$ cat src/rtl/bp_pkg.sv
// Shared definitions for the branch direction predictor:
// counter encodings, reset value, saturating step and index sizing.
package bp_pkg;

    typedef enum logic [1:0] {
        SNT = 2'b00,
        WNT = 2'b01,
        WT  = 2'b10,
        ST  = 2'b11
    } ctr2_e;

    localparam logic [1:0] WNT_INIT2 = WNT;

    // Weakly-not-taken for any counter width: MSB clear, all lower bits set.
    function automatic int unsigned wnt_init(input int unsigned ctr_w);
        return (32'd1 << (ctr_w - 1)) - 32'd1;
    endfunction

    function automatic int unsigned sat_step(
        input int unsigned ctr,
        input logic        taken,
        input int unsigned ctr_max
    );
        if (taken) begin
            return (ctr >= ctr_max) ? ctr_max : ctr + 32'd1;
        end
        return (ctr == 32'd0) ? 32'd0 : ctr - 32'd1;
    endfunction

    function automatic int idx_width(input int entries);
        return $clog2(entries);
    endfunction

endpackage

$ cat src/rtl/bht_index_hash.sv
// PC word index, optionally XOR-folded with global history.
// Global history is mixed in only when BHT_GSHARE_EN is defined.
module bht_index_hash #(
    parameter int PC_W  = 32,
    parameter int IDX_W = 6
`ifdef BHT_GSHARE_EN
    ,
    parameter int GHR_W = 6
`endif
) (
    input  logic [PC_W-1:0]  pc,
`ifdef BHT_GSHARE_EN
    input  logic [GHR_W-1:0] ghr,
`endif
    output logic [IDX_W-1:0] idx
);

    logic unused_pc;
    assign unused_pc = ^{pc[PC_W-1:IDX_W+2], pc[1:0]};

`ifdef BHT_GSHARE_EN
    assign idx = pc[IDX_W+1:2] ^ IDX_W'(ghr);
`else
    assign idx = pc[IDX_W+1:2];
`endif

endmodule

$ cat src/rtl/branch_history_table.sv
// PC-indexed table of saturating counters predicting both slots of a fetch group.
// Define BHT_GSHARE_EN to fold a resolve-time global history into every index.
module branch_history_table
    import bp_pkg::*;
#(
    parameter int PC_W    = 32,
    parameter int ENTRIES = 64,
    parameter int CTR_W   = 2,
    parameter int GHR_W   = 6
) (
    input  logic             clk,
    input  logic             rst,
    input  logic [PC_W-1:0]  lookup_pc,
    output logic [1:0]       pred_taken,
    input  logic             update_valid,
    input  logic [PC_W-1:0]  update_pc,
    input  logic             update_taken,
    output logic [CTR_W-1:0] ctr_dbg
);

    localparam int IDX_W = idx_width(ENTRIES);
    localparam int unsigned CTR_MAX = (32'd1 << CTR_W) - 32'd1;
    localparam logic [CTR_W-1:0] CTR_INIT = CTR_W'(wnt_init(CTR_W));

    if (ENTRIES < 4 || (1 << IDX_W) != ENTRIES) begin : g_bad_entries
        $error("ENTRIES must be a power of 2 and at least 4");
    end
    if (CTR_W < 1) begin : g_bad_ctr
        $error("CTR_W must be at least 1");
    end
    if (GHR_W < 1 || GHR_W > IDX_W) begin : g_bad_ghr
        $error("GHR_W must be between 1 and IDX_W");
    end

    logic [CTR_W-1:0] table_q [ENTRIES];
    logic [PC_W-1:0]  base0;
    logic [PC_W-1:0]  base1;
    logic [IDX_W-1:0] idx0;
    logic [IDX_W-1:0] idx1;
    logic [IDX_W-1:0] idx_u;
    logic             unused_low;

    assign unused_low = ^lookup_pc[2:0];
    assign base0 = {lookup_pc[PC_W-1:3], 3'b000};
    assign base1 = base0 + PC_W'(4);

`ifdef BHT_GSHARE_EN
    logic [GHR_W-1:0] ghr_q;

    bht_index_hash #(.PC_W(PC_W), .IDX_W(IDX_W), .GHR_W(GHR_W)) u_hash_s0 (
        .pc  (base0),
        .ghr (ghr_q),
        .idx (idx0)
    );
    bht_index_hash #(.PC_W(PC_W), .IDX_W(IDX_W), .GHR_W(GHR_W)) u_hash_s1 (
        .pc  (base1),
        .ghr (ghr_q),
        .idx (idx1)
    );
    bht_index_hash #(.PC_W(PC_W), .IDX_W(IDX_W), .GHR_W(GHR_W)) u_hash_upd (
        .pc  (update_pc),
        .ghr (ghr_q),
        .idx (idx_u)
    );

    // History is trained only on resolved branches, so it never needs repair.
    always_ff @(posedge clk) begin
        if (rst) begin
            ghr_q <= '0;
        end else if (update_valid) begin
            ghr_q <= GHR_W'({ghr_q, update_taken});
        end
    end
`else
    bht_index_hash #(.PC_W(PC_W), .IDX_W(IDX_W)) u_hash_s0 (
        .pc  (base0),
        .idx (idx0)
    );
    bht_index_hash #(.PC_W(PC_W), .IDX_W(IDX_W)) u_hash_s1 (
        .pc  (base1),
        .idx (idx1)
    );
    bht_index_hash #(.PC_W(PC_W), .IDX_W(IDX_W)) u_hash_upd (
        .pc  (update_pc),
        .idx (idx_u)
    );
`endif

    always_ff @(posedge clk) begin
        if (rst) begin
            for (int i = 0; i < ENTRIES; i++) begin
                table_q[i] <= CTR_INIT;
            end
        end else if (update_valid) begin
            table_q[idx_u] <= CTR_W'(sat_step(32'(table_q[idx_u]),
                                              update_taken, CTR_MAX));
        end
    end

    // No write bypass: a same-cycle lookup sees the pre-update counter.
    assign pred_taken[0] = table_q[idx0][CTR_W-1];
    assign pred_taken[1] = table_q[idx1][CTR_W-1];
    assign ctr_dbg       = table_q[idx_u];

endmodule

$ cat config.mk
export PLATFORM = asap7
export DESIGN_NAME = branch_history_table
export DESIGN_NICKNAME = d
export VERILOG_FILES = /design/src/rtl/bp_pkg.sv /design/src/rtl/bht_index_hash.sv /design/src/rtl/branch_history_table.sv
export SDC_FILE = /design/constraint.sdc
export NUM_CORES = 1
export LEC_CHECK = 0
export BUFFER_PORTS_ARGS = -buffer_cell BUFx3_ASAP7_75t_R
export CORE_MARGIN = 1
export CORE_UTILIZATION = 50
export CORNER = BC
export DETAILED_ROUTE_END_ITERATION = 10
export GPL_TIMING_DRIVEN = 0
export PLACE_DENSITY = 0.71
export SLEW_MARGIN = 20
export SYNTH_ARGS = -nofsm -noshare
export SYNTH_HDL_FRONTEND = slang
export SYNTH_HIERARCHICAL = 1
export SYNTH_MINIMUM_KEEP_SIZE = 0
export SYNTH_SLANG_ARGS = --single-unit
$ cat constraint.sdc
# times in ps, capacitances in fF
create_clock -name clk -period 651 [get_ports clk]
set_input_delay 65.1 -clock clk [delete_from_list [all_inputs] [get_ports clk]]
set_output_delay 65.1 -clock clk [all_outputs]
set_load 1 [all_outputs]
# After elaboration in Yosys (flattened, before gate mapping)
# Memory sizes are Yosys's and may differ from the RTL's.
# Cells that the tools add are included.
[totals]
ff_bits = 0
latchBits = 0
ramBits = 128
rom_bits = 0
in_bits = 68
out_inout_bits = 4
word_cells = 24
mem_count = 1
[mem_list]
columns = ["name", "depth", "word_bits", "rd", "rd_ports_with_merged_regs", "wr", "line", "source"]
rows = [
  ["table_q", 64, 2, 3, 0, 64, "branch_history_table.sv:35", "logic [CTR_W-1:0] table_q [ENTRIES];"],
]
[classes]
n_addsub = 3
n_mul = 0
div = 0
order_cmp = 1
n_eq_ne = 0
shifts = 0
mux = 17
bitwise_logic = 0
reduce_logical = 2
[op_table]
columns = ["cell", "n"]
rows = [
  ["$mux 2", 7],
  ["$mux 1", 9],
  ["$add 8x3->8 const B", 1],
  ["$mux 6", 1],
  ["$add 2x1->2 const B", 1],
  ["$ge 2x2->1 const B", 1],
  ["$logic_not 2->1", 1],
  ["$reduce_or 2->1", 1],
  ["$sub 2x1->2 const B", 1],
]

# Longest topological paths before layout
# Gate-level depths: netlist of run 1.
# An unclocked memory read counts as a cell.
[depth]
word_depth = 8
mapped_depth = 14
mapped_depth_nobuf = 9

# Hierarchy
# Netlist of run 1, hierarchy kept.
[by_module_without_submodules]
columns = ["mod", "n_inst", "cells_per_inst", "area_each_um2", "seq_area_each_um2"]
rows = [
  ["branch_history_table", 1, 1126, 128.158, 37.325],
  ["bht_index_hash", 3, 6, 0.437, 0.000],
]

# Worst setup path before layout of run 1
# OpenSTA, ideal clock, no wires.
[synth_path]
path_type = "input port to output port"
start = "input lookup_pc[3]"
end = "output pred_taken[0]"
arrival_ps = 264.4
required_ps = 585.9
slack_ps = 321.5
stages = 10
path_buffers = 4
cell_sequence = "BUFx2 BUFx2 BUFx2 BUFx2 OA211x2 AO21x1 OA211x2 AO21x1 OA21x2 AO21x1"
[synth_between]
elab_chain_len = 1
[synth_rtl]
columns = ["item", "line", "source"]
rows = [
  ["from (decl)", "branch_history_table.sv:13", "input logic [PC_W-1:0] lookup_pc,"],
  ["$mem_v2 64x2", "-", ""],
  ["to (decl)", "branch_history_table.sv:14", "output logic [1:0] pred_taken,"],
]
# No other way between the ends.

# Worst setup path after layout of run 1
# Same ends and word-level chain as after synthesis.

==> flow_metrics.tcl, run 1 <==
set metrics [dict create \
    place_ws_ps 294 \
    dr.pass1.iters 5 \
    outcome "finished clean" \
    grt_pass1_vias 9377 \
    routed_wl_um 3820 \
    min_from "table_q[60][1]" \
    synth-main-ff-cell "DFFHQNx1" \
    die_h_um 18.1 \
    cts.htree.levels 4 \
    postLayoutCellArea_um2 139 \
    nets 1238 \
    ctsResizeCount 0 \
    io_pins 72 \
    rsz0062_at_grt "false" \
    initial_core_util_pct 50.7 \
    clock_power_share_pct 45.5 \
    io_buffers 7 \
    worstSetupEndpointType "output pin" \
    dp_hpwl_um 2780 \
    synth_nets 1212 \
    core_um2 255 \
    finalCritPeriodShare_pct 55.1 \
    p_leak_uw 0.0950 \
    netSwitchingFraction_pct 27.3 \
    vdd_drop_max_mv 2.31 \
    crit_path_max_incr_delay_ps 33 \
    min_path_type "reg -> reg" \
    yosysMostFrequentCell "OR3x1" \
    synth_top_cell_area_share_pct 28.8 \
    p_sw_uw 224 \
    yosysWarnings 35 \
    synth_area_um2 129 \
    placed_area_um2 134 \
    grt_overflow_total 0 \
    fillerInstances 1378 \
    path_delay_family "buffers and inverters" \
    max-slew-margin-rel_pct 79.9 \
    tightest_slew_ps 64.4 \
    root_buffer "BUFx4" \
    final.setup.worst_slack_ps 292 \
    synth_cells 1144 \
    cp_num_buf_inv 5 \
    synth_common_cells "211 x OR3x1, 136 x INVx1, 128 x DFFHQNx1" \
    async_flop_share_pct 0 \
    top_regs "table_q: 128 flops" \
    avgSynthCellArea_um2 0.113 \
    cp_cell_sequence "BUFx2 -> BUFx2 -> BUFx2 -> BUFx2 -> OA211x2 -> AO21x1 -> OA211x2 -> AO21x1 -> OA21x2 -> AO21x1 -> BUFx3" \
    postCtsHoldBufs 0 \
    rows 59 \
    power_uw 821 \
    power_density_nw_per_um2 5890 \
    cp-start-kind "primary input" \
    die_x_um 18.1 \
    max_freq_ghz 2.79 \
    pwr-share-comb_pct 17.9 \
    cts_tree "built" \
    finalMaxSlewViolations 0 \
    ys_seq_area_share_pct 28.8 \
    crit_path_max_fanout 10 \
    max_cap_viol_count 0 \
    seq_power_share_pct 36.6 \
    yosys.area.top_type "DFFHQNx1" \
    grt_start_max_net_pins 17 \
    clk_latency_ps 63 \
    cp_common_cell "BUFx2" \
    grt_use_total_pct 13.9 \
    worst_clock_skew_ps 4.26 \
    gp_congestion 0.637 \
    setup_tns_ps 0 \
    largest_reg_flops 128 \
    post-route-drc-count 0 \
    syn2layout_area_growth_pct 7.73 \
    wire_per_inst_um 2.94 \
    crit_slowest_cell "BUFx2" \
    crit_arrival_ps 294 \
    synth.distinct_cells 41 \
    post-cts-setup-buffers 0 \
    largest-register "table_q" \
    yosys-top-cells-area "DFFHQNx1 29%, OR3x1 14%, OA211x2 7.9%, NAND2x1 6.0%, OA21x2 5.9%" \
    clkSinkCount 128 \
    synth_seq_cells 128 \
    vias 10900 \
    drive_gt1_share_pct 31.8 \
    final_cells 1300 \
    ant_nets 0 \
    dieArea_um2 327 \
    worst-setup-path-type "in -> out" \
    clkSlewWorstSetupHoldPaths_ps 11 \
    finalSetupViolCount 0 \
    drtIter0Drc 295 \
    required_ps 586 \
    p_int_uw 597 \
    clock_path_buffers 2 \
    dp_cells 1269 \
    final-hold-violation-count 0 \
    crit_start "lookup_pc[3]" \
    r2r-start "table_q[26][0]" \
    r2r_slack_ps 382 \
    cts_made_buffers 17 \
    post-route-min-period_ps 359 \
    grt_pass1_wl_um 5490 \
    via_per_inst 8.42 \
    num_antenna_cells 0 \
]
==> worst reg2reg max path: stages, from the launching register on <==
cell and delay [ps]:
DFFHQNx1 41, OR3x1 24, OA211x2 26, AO21x1 17
AO21x1 17, OA211x2 27, AND3x2 19, MAJx2 25
BUFx6f 20, BUFx12f 31, OAI21x1 13
==> layer usage <==
layer	wire length, um	GRT usage (%)	share of wire [%]	up-vias
M1	-	-	-	3965
M2	1370	32.2	36	5931
M3	1840	27.9	48	967
M4	482	3.95	13	80
M5	114	3.59	3.0	2
M6	2	0	0.052	0
M7	0	0	0	-
==> power groups by stage <==
| stage | combinational, uW | sequential [uW] | clock [uW] |
|---|---|---|---|
| after floorplan | 121 | 310 | 0 |
| after global placement | 144 | 310 | 0 |
| after detailed placement | 144 | 310 | 0 |
| after CTS | 144 | 300 | 372 |
| after global routing | 151 | 300 | 381 |
| final | 147 | 300 | 373 |
==> cell usage in the layout (no fill, tap or decap), drive strengths merged, types with 6 or more instances in the layout <==
cell type / netlist / final
NOR2: 49 / 49
NAND2: 91 / 91
DFFHQN: 128 / 128
AO21: 43 / 43
OA22: 8 / 8
BUF: 113 / 143
OA21: 75 / 75
AO31: 6 / 6
AND3: 45 / 45
OR4: 17 / 17
INV: 139 / 147
OR3: 211 / 211
AOI21: 9 / 9
AND2: 26 / 26
OA211: 88 / 88
OAI21: 65 / 65
OR2: 11 / 11
==> worst paths after layout <==
kind,to,cells after the start
max,pred_taken[0],11
min,table_q[60][1],2
max reg2reg,table_q[33][1],10
min reg2reg,table_q[60][1],2
==> final cells by class <==
cell class	instances	area (um2)	area share, %
clock inverter	8	0.729	0.523
tap	118	3.44	2.47
buffer	113	10.6	7.59
inverter	139	6.15	4.41
sequential	128	37.3	26.8
timing repair buffer	7	0.612	0.439
clock buffer	23	5.22	3.74
tie	2	0.0875	0.0627
multi-input combinational	762	75.3	54.0
==> kinds of logic after synthesis <==
logic type      share of synthesized area (%)
other cells                            0.0676
compound gates                           27.0
flops                                    28.8
fa+ha+maj                               0.214
simple gates                             30.9
buf+inv                                  12.9
==> through the flow <==
step,util (%),hold WS (ps)
after floorplan,-,41.8
after global routing,54.6,45.9
final,54.6,44.0
after CTS,54.6,43.7
after global placement,52.3,42.8
after detailed placement,52.3,43.1
Note: power is estimated with default switching activity, not from simulation.
==> run 2: changes to the inputs <==
- ABC_AREA: unset -> 1
- clock period: 651 -> 370 ps (I/O delays scaled with it)
==> run 2 against run 1 <==
Clock power increased by 81%. Flip-flop and latch count unchanged. Via count decreased by 4.2%. Worst setup slack got worse by 200 ps. Sequential share of layout area decreased by 1.7 points. Utilization decreased by 0.12 points. Hold slack got worse by 28 ps. Clock skew increased by 4.6 ps. Count of clock-buffer cells in the layout increased by 4.
==> flow_metrics.tcl, run 2 <==
set metrics [dict create \
    postCtsHoldBufs 0 \
    post-route-min-period_ps 275 \
    path_depth 9 \
    yosys-top-cells-area "DFFHQNx1 27%, OAI21x1 12%, NOR2x1 11%, AOI21x1 8.9%, AND3x1 6.8%" \
    clkSinkCount 128 \
    finalSetupViolCount 0 \
    final_cell_mix "172 x NOR2x1, 141 x OAI21x1, 128 x DFFHQNx1" \
    avgSynthCellArea_um2 0.115 \
    drtIter0Drc 178 \
    io_pins 72 \
    synth_common_cells "172 x NOR2x1, 141 x OAI21x1, 128 x DFFHQNx1" \
    nets 1298 \
    die_x_um 18.6 \
    clock_power_share_pct 46.2 \
    yosysMostFrequentCell "NOR2x1" \
    io_buffers 7 \
    vdd_drop_max_mv 3.36 \
    max_freq_ghz 3.64 \
    seq_area_um2 37.3 \
    clkSlewWorstSetupHoldPaths_ps 14 \
    ctsResizeCount 0 \
    async_flop_share_pct 0 \
    required_ps 333 \
    tightest_slew_ps 93.2 \
    ys_seq_area_share_pct 27.0 \
    core_um2 273 \
    cts.htree.levels 4 \
    synth_seq_cells 128 \
    top_regs "table_q: 128 flops" \
    fillerInstances 1466 \
    outcome "finished clean" \
    postLayoutCellArea_um2 149 \
    max_cap_viol_count 0 \
    largest_reg_flops 128 \
    placed_area_um2 143 \
    dr.pass1.iters 4 \
    cts_made_buffers 17 \
    rows 61 \
    ant_nets 0 \
    yosys.area.top_type "DFFHQNx1" \
    crit_arrival_ps 238 \
    num_antenna_cells 0 \
    synth_cells 1204 \
    synth_area_um2 138 \
    cp_cell_sequence "INVx1 -> OA21x2 -> OA21x2 -> AO21x1 -> OAI21x1 -> AND2x2 -> AO21x1 -> OAI21x1 -> BUFx3" \
    hold_depth 4 \
    gp_congestion 0.612 \
    setup_tns_ps 0 \
    rsz0062_at_grt "false" \
    syn2layout_area_growth_pct 7.40 \
    grt_start_max_net_pins 17 \
    finalCritPeriodShare_pct 74.3 \
    worst-setup-path-type "reg -> out" \
    cts_tree "built" \
    power_density_nw_per_um2 9840 \
    grt_pass1_vias 9227 \
    vias 10500 \
    worst_clock_skew_ps 8.84 \
    drive_gt1_share_pct 19.7 \
    synth_nets 1272 \
    final-hold-violation-count 0 \
    initial_core_util_pct 50.7 \
    die_h_um 18.6 \
    largest-register "table_q" \
    synth.distinct_cells 29 \
    netSwitchingFraction_pct 26.9 \
    post-route-drc-count 0 \
    p_sw_uw 393 \
    crit_slowest_cell "DFFHQNx1" \
    clk_latency_ps 67 \
    wire_per_inst_um 2.61 \
    dp_hpwl_um 2670 \
    worstSetupEndpointType "output pin" \
    root_buffer "BUFx4" \
    final_common_cell "NOR2x1" \
    cp_num_buf_inv 2 \
    grt_pass1_wl_um 5290 \
    via_per_inst 7.69 \
    min_path_type "in -> reg" \
    p_int_uw 1070 \
    routed_wl_um 3560 \
    synth-main-ff-cell "DFFHQNx1" \
    synth_top_cell_area_share_pct 27.0 \
    cp-start-kind "register" \
    dieArea_um2 348 \
    seq_power_share_pct 36.1 \
    p_leak_uw 0.0992 \
    path_delay_family "compound AO/OA/AOI/OAI gates" \
    post-cts-setup-buffers 0 \
    finalMaxSlewViolations 0 \
    crit_path_max_fanout 3 \
    grt_overflow_total 0 \
    pwr-share-comb_pct 17.8 \
    crit_path_max_incr_delay_ps 43 \
    multi_input_area_um2 83.9 \
    yosysWarnings 35 \
    max-slew-margin-rel_pct 70.9 \
    clock_path_buffers 2 \
    rr_worst_depth 11 \
    grt_use_total_pct 12.6 \
]
## run 2: metal layers
metal  vias to the layer above  track usage [%]  routed length [um]
M1                        3993                -                   -
M2                        5714             30.5                1400
M3                         734             25.6                1750
M4                          43             3.18                 377
M5                           0             1.70                  35
M6                           0                0                   0
M7                           -                0                   0
## run 2: logic make-up (layout without fill, tap and decap cells)
logic type	Yosys count	after routing	synth area share, %
DFF	128	128	27.0
and+or+nand+nor	458	458	29.4
other	2	2	0.0632
buffers and inverters	223	261	12.4
AOI/OAI and AO/OA	393	393	31.2
## run 2: worst min-delay path, delay by kind of cell
kind,cells,cell delay (ps)
buf+inv,2,30
simple gates,1,21
compound gates,1,6
## run 2: final cells by class
class	count	share of cell area [%]
plain buffers	101	7.89
clock inverters	4	0.216
tie cells	2	0.0588
repair buffers	7	0.412
inverters	122	3.66
clock buffers	27	3.87
multi-input cells	851	56.4
flip-flops and latches	128	25.1
well taps	122	2.39
## run 2: final timing paths
path                                      from  slack, ps              to
worst min-delay path                       rst         16  table_q[33][0]
worst max register to register  table_q[36][1]        133  table_q[11][1]
worst min register to register  table_q[23][0]         46  table_q[23][0]
worst max-delay path            table_q[63][1]         95   pred_taken[1]
## run 2: power groups by stage
stage                     clock, uW  combinational [uW]  sequential (uW)
after floorplan                   0                 223              544
after global placement            0                 256              544
after detailed placement          0                 256              544
after CTS                       677                 256              528
after global routing            693                 268              527
final                           676                 260              528
## run 2: per-stage QoR
stage | utilization [%] | power (uW) | hold WS (ps) | setup WS (ps) | std cells
after floorplan | - | 767 | 44.2 | 113 | 1204
after global placement | 52.2 | 800 | 45.7 | 78.2 | 1333
after detailed placement | 52.2 | 801 | 46.0 | 78.3 | 1333
after global routing | 54.5 | 1490 | 18.5 | 86.7 | 1364
final | 54.5 | 1460 | 16.3 | 95.2 | 1364
after CTS | 54.5 | 1460 | 16.6 | 93.7 | 1364
==> run 3: changes to the inputs <==
- clock period: 370 -> 270 ps (I/O delays scaled with it)
==> run 3 against run 2 <==
Clock skew unchanged. Power is 37% higher. Count of clock-buffer cells in the layout unchanged. Flip-flop and latch count is the same. Critical path type unchanged. Critical endpoint unchanged.
==> flow_metrics.tcl, run 3 (synthesized netlist as in run 2, its figures left out) <==
set metrics [dict create \
    dp_cells 1333 \
    vias 10500 \
    clock_path_buffers 2 \
    finalSetupViolCount 0 \
    io_buffers 7 \
    grt_pass1_vias 9227 \
    final_cell_mix "172 x NOR2x1, 141 x OAI21x1, 128 x DFFHQNx1" \
    setup_tns_ps 0 \
    cts.htree.levels 4 \
    worstSetupEndpointType "output pin" \
    syn2layout_area_growth_pct 7.41 \
    top_regs "table_q: 128 flops" \
    crit_path_max_fanout 4 \
    wire_per_inst_um 2.61 \
    cts_made_buffers 17 \
    vdd_drop_max_mv 4.60 \
    max-slew-margin-rel_pct 70.9 \
    cts_tree "built" \
    required_ps 243 \
    nets 1298 \
    root_buffer "BUFx4" \
    dieArea_um2 348 \
    post-route-min-period_ps 260 \
    finalCritPeriodShare_pct 96.3 \
    grt_start_max_net_pins 17 \
    clkSlewWorstSetupHoldPaths_ps 14 \
    m4_usage_pct 3.18 \
    drive_gt1_share_pct 19.8 \
    drtIter0Drc 178 \
    postCtsHoldBufs 0 \
    grtUsagem2_pct 30.5 \
    grtUsagem3_pct 25.6 \
    busiest_layer "M2" \
    finalMaxSlewViolations 0 \
    cp-start-kind "register" \
    via_per_inst 7.69 \
    power_uw 2010 \
    final_common_cell "NOR2x1" \
    grt_overflow_total 0 \
    grt_use_total_pct 12.6 \
    grt_pass1_wl_um 5290 \
    clkSinkCount 128 \
    dr.pass1.iters 4 \
    min_path_type "in -> reg" \
    dp_hpwl_um 2670 \
    crit_arrival_ps 233 \
    clk_latency_ps 67 \
    power_density_nw_per_um2 13500 \
    max_cap_viol_count 0 \
    p_leak_uw 0.0992 \
    num_antenna_cells 0 \
    worst_clock_skew_ps 8.84 \
    gp_congestion 0.612 \
    die_x_um 18.6 \
    ctsResizeCount 0 \
    post-route-drc-count 0 \
    rows 61 \
    largest-register "table_q" \
    die_h_um 18.6 \
    outcome "finished clean" \
    core_um2 273 \
    max_freq_ghz 3.85 \
    ant_nets 0 \
    post-cts-setup-buffers 0 \
    rsz0062_at_grt "false" \
    io_pins 72 \
    final_cells 1364 \
    r2r_slack_ps 33 \
    initial_core_util_pct 50.7 \
    worst-setup-path-type "reg -> out" \
    largest_reg_flops 128 \
    tightest_slew_ps 93.2 \
    final-hold-violation-count 0 \
    routed_wl_um 3560 \
]
-- run 3: area by class of cell --
cell class                      instances  area [um2]
Timing Repair Buffer                    7       0.612
Buffer                                101        11.7
Fill cell                            1467         124
Tie cell                                2      0.0875
Clock buffer                           27        5.76
Clock inverter                          4       0.321
Inverter                              122        5.45
Sequential cell                       128        37.3
Multi-Input combinational cell        851        83.9
Tap cell                              122        3.56
-- run 3: per-layer routing --
| layer | up-vias | wire length, um |
|---|---|---|
| M1 | 3993 | - |
| M2 | 5714 | 1400 |
| M3 | 734 | 1750 |
| M4 | 43 | 377 |
| M5 | 0 | 35 |
| M6 | 0 | 0 |
| M7 | - | 0 |
-- run 3: metrics by stage --
step / hold slack, ps / instance area [um2] / setup WS [ps] / utilization (%)
3_3_place_gp: 45.7 / 143 / -11.8 / 52.2
3_5_place_dp: 46.0 / 143 / -11.7 / 52.2
6_report: 6.33 / 149 / 9.95 / 54.5
4_1_cts: 6.60 / 149 / 3.72 / 54.5
5_1_grt: 8.49 / 149 / 2.85 / 54.5
2_1_floorplan: 44.2 / 138 / 22.7 / -
-- run 3: final timing paths --
check                                    start             end  cells past startpoint
worst max-delay path            table_q[57][1]   pred_taken[1]                      8
worst min-delay path                       rst  table_q[33][0]                      4
worst max register to register  table_q[36][1]  table_q[11][1]                     11
worst min register to register  table_q[23][0]  table_q[23][0]                      2
-- run 3: report_power, final --
group / total, uW / internal, uW / switching (uW) / leakage (uW)
Sequential: 723 / 720 / 3.08 / 0.0185
Clock: 926 / 608 / 318 / 0.00575
Combinational: 356 / 138 / 218 / 0.0750
Total: 2010 / 1470 / 539 / 0.0992
-- run 3: worst max-delay path: stages (launching register included) --
cell and delay, ps:
DFFHQNx1 52, AND2x2 25, OAI22x1 9, OA21x2 19
OAI21x1 7, AND2x2 16, AO21x1 16, OAI21x1 9
BUFx3 13
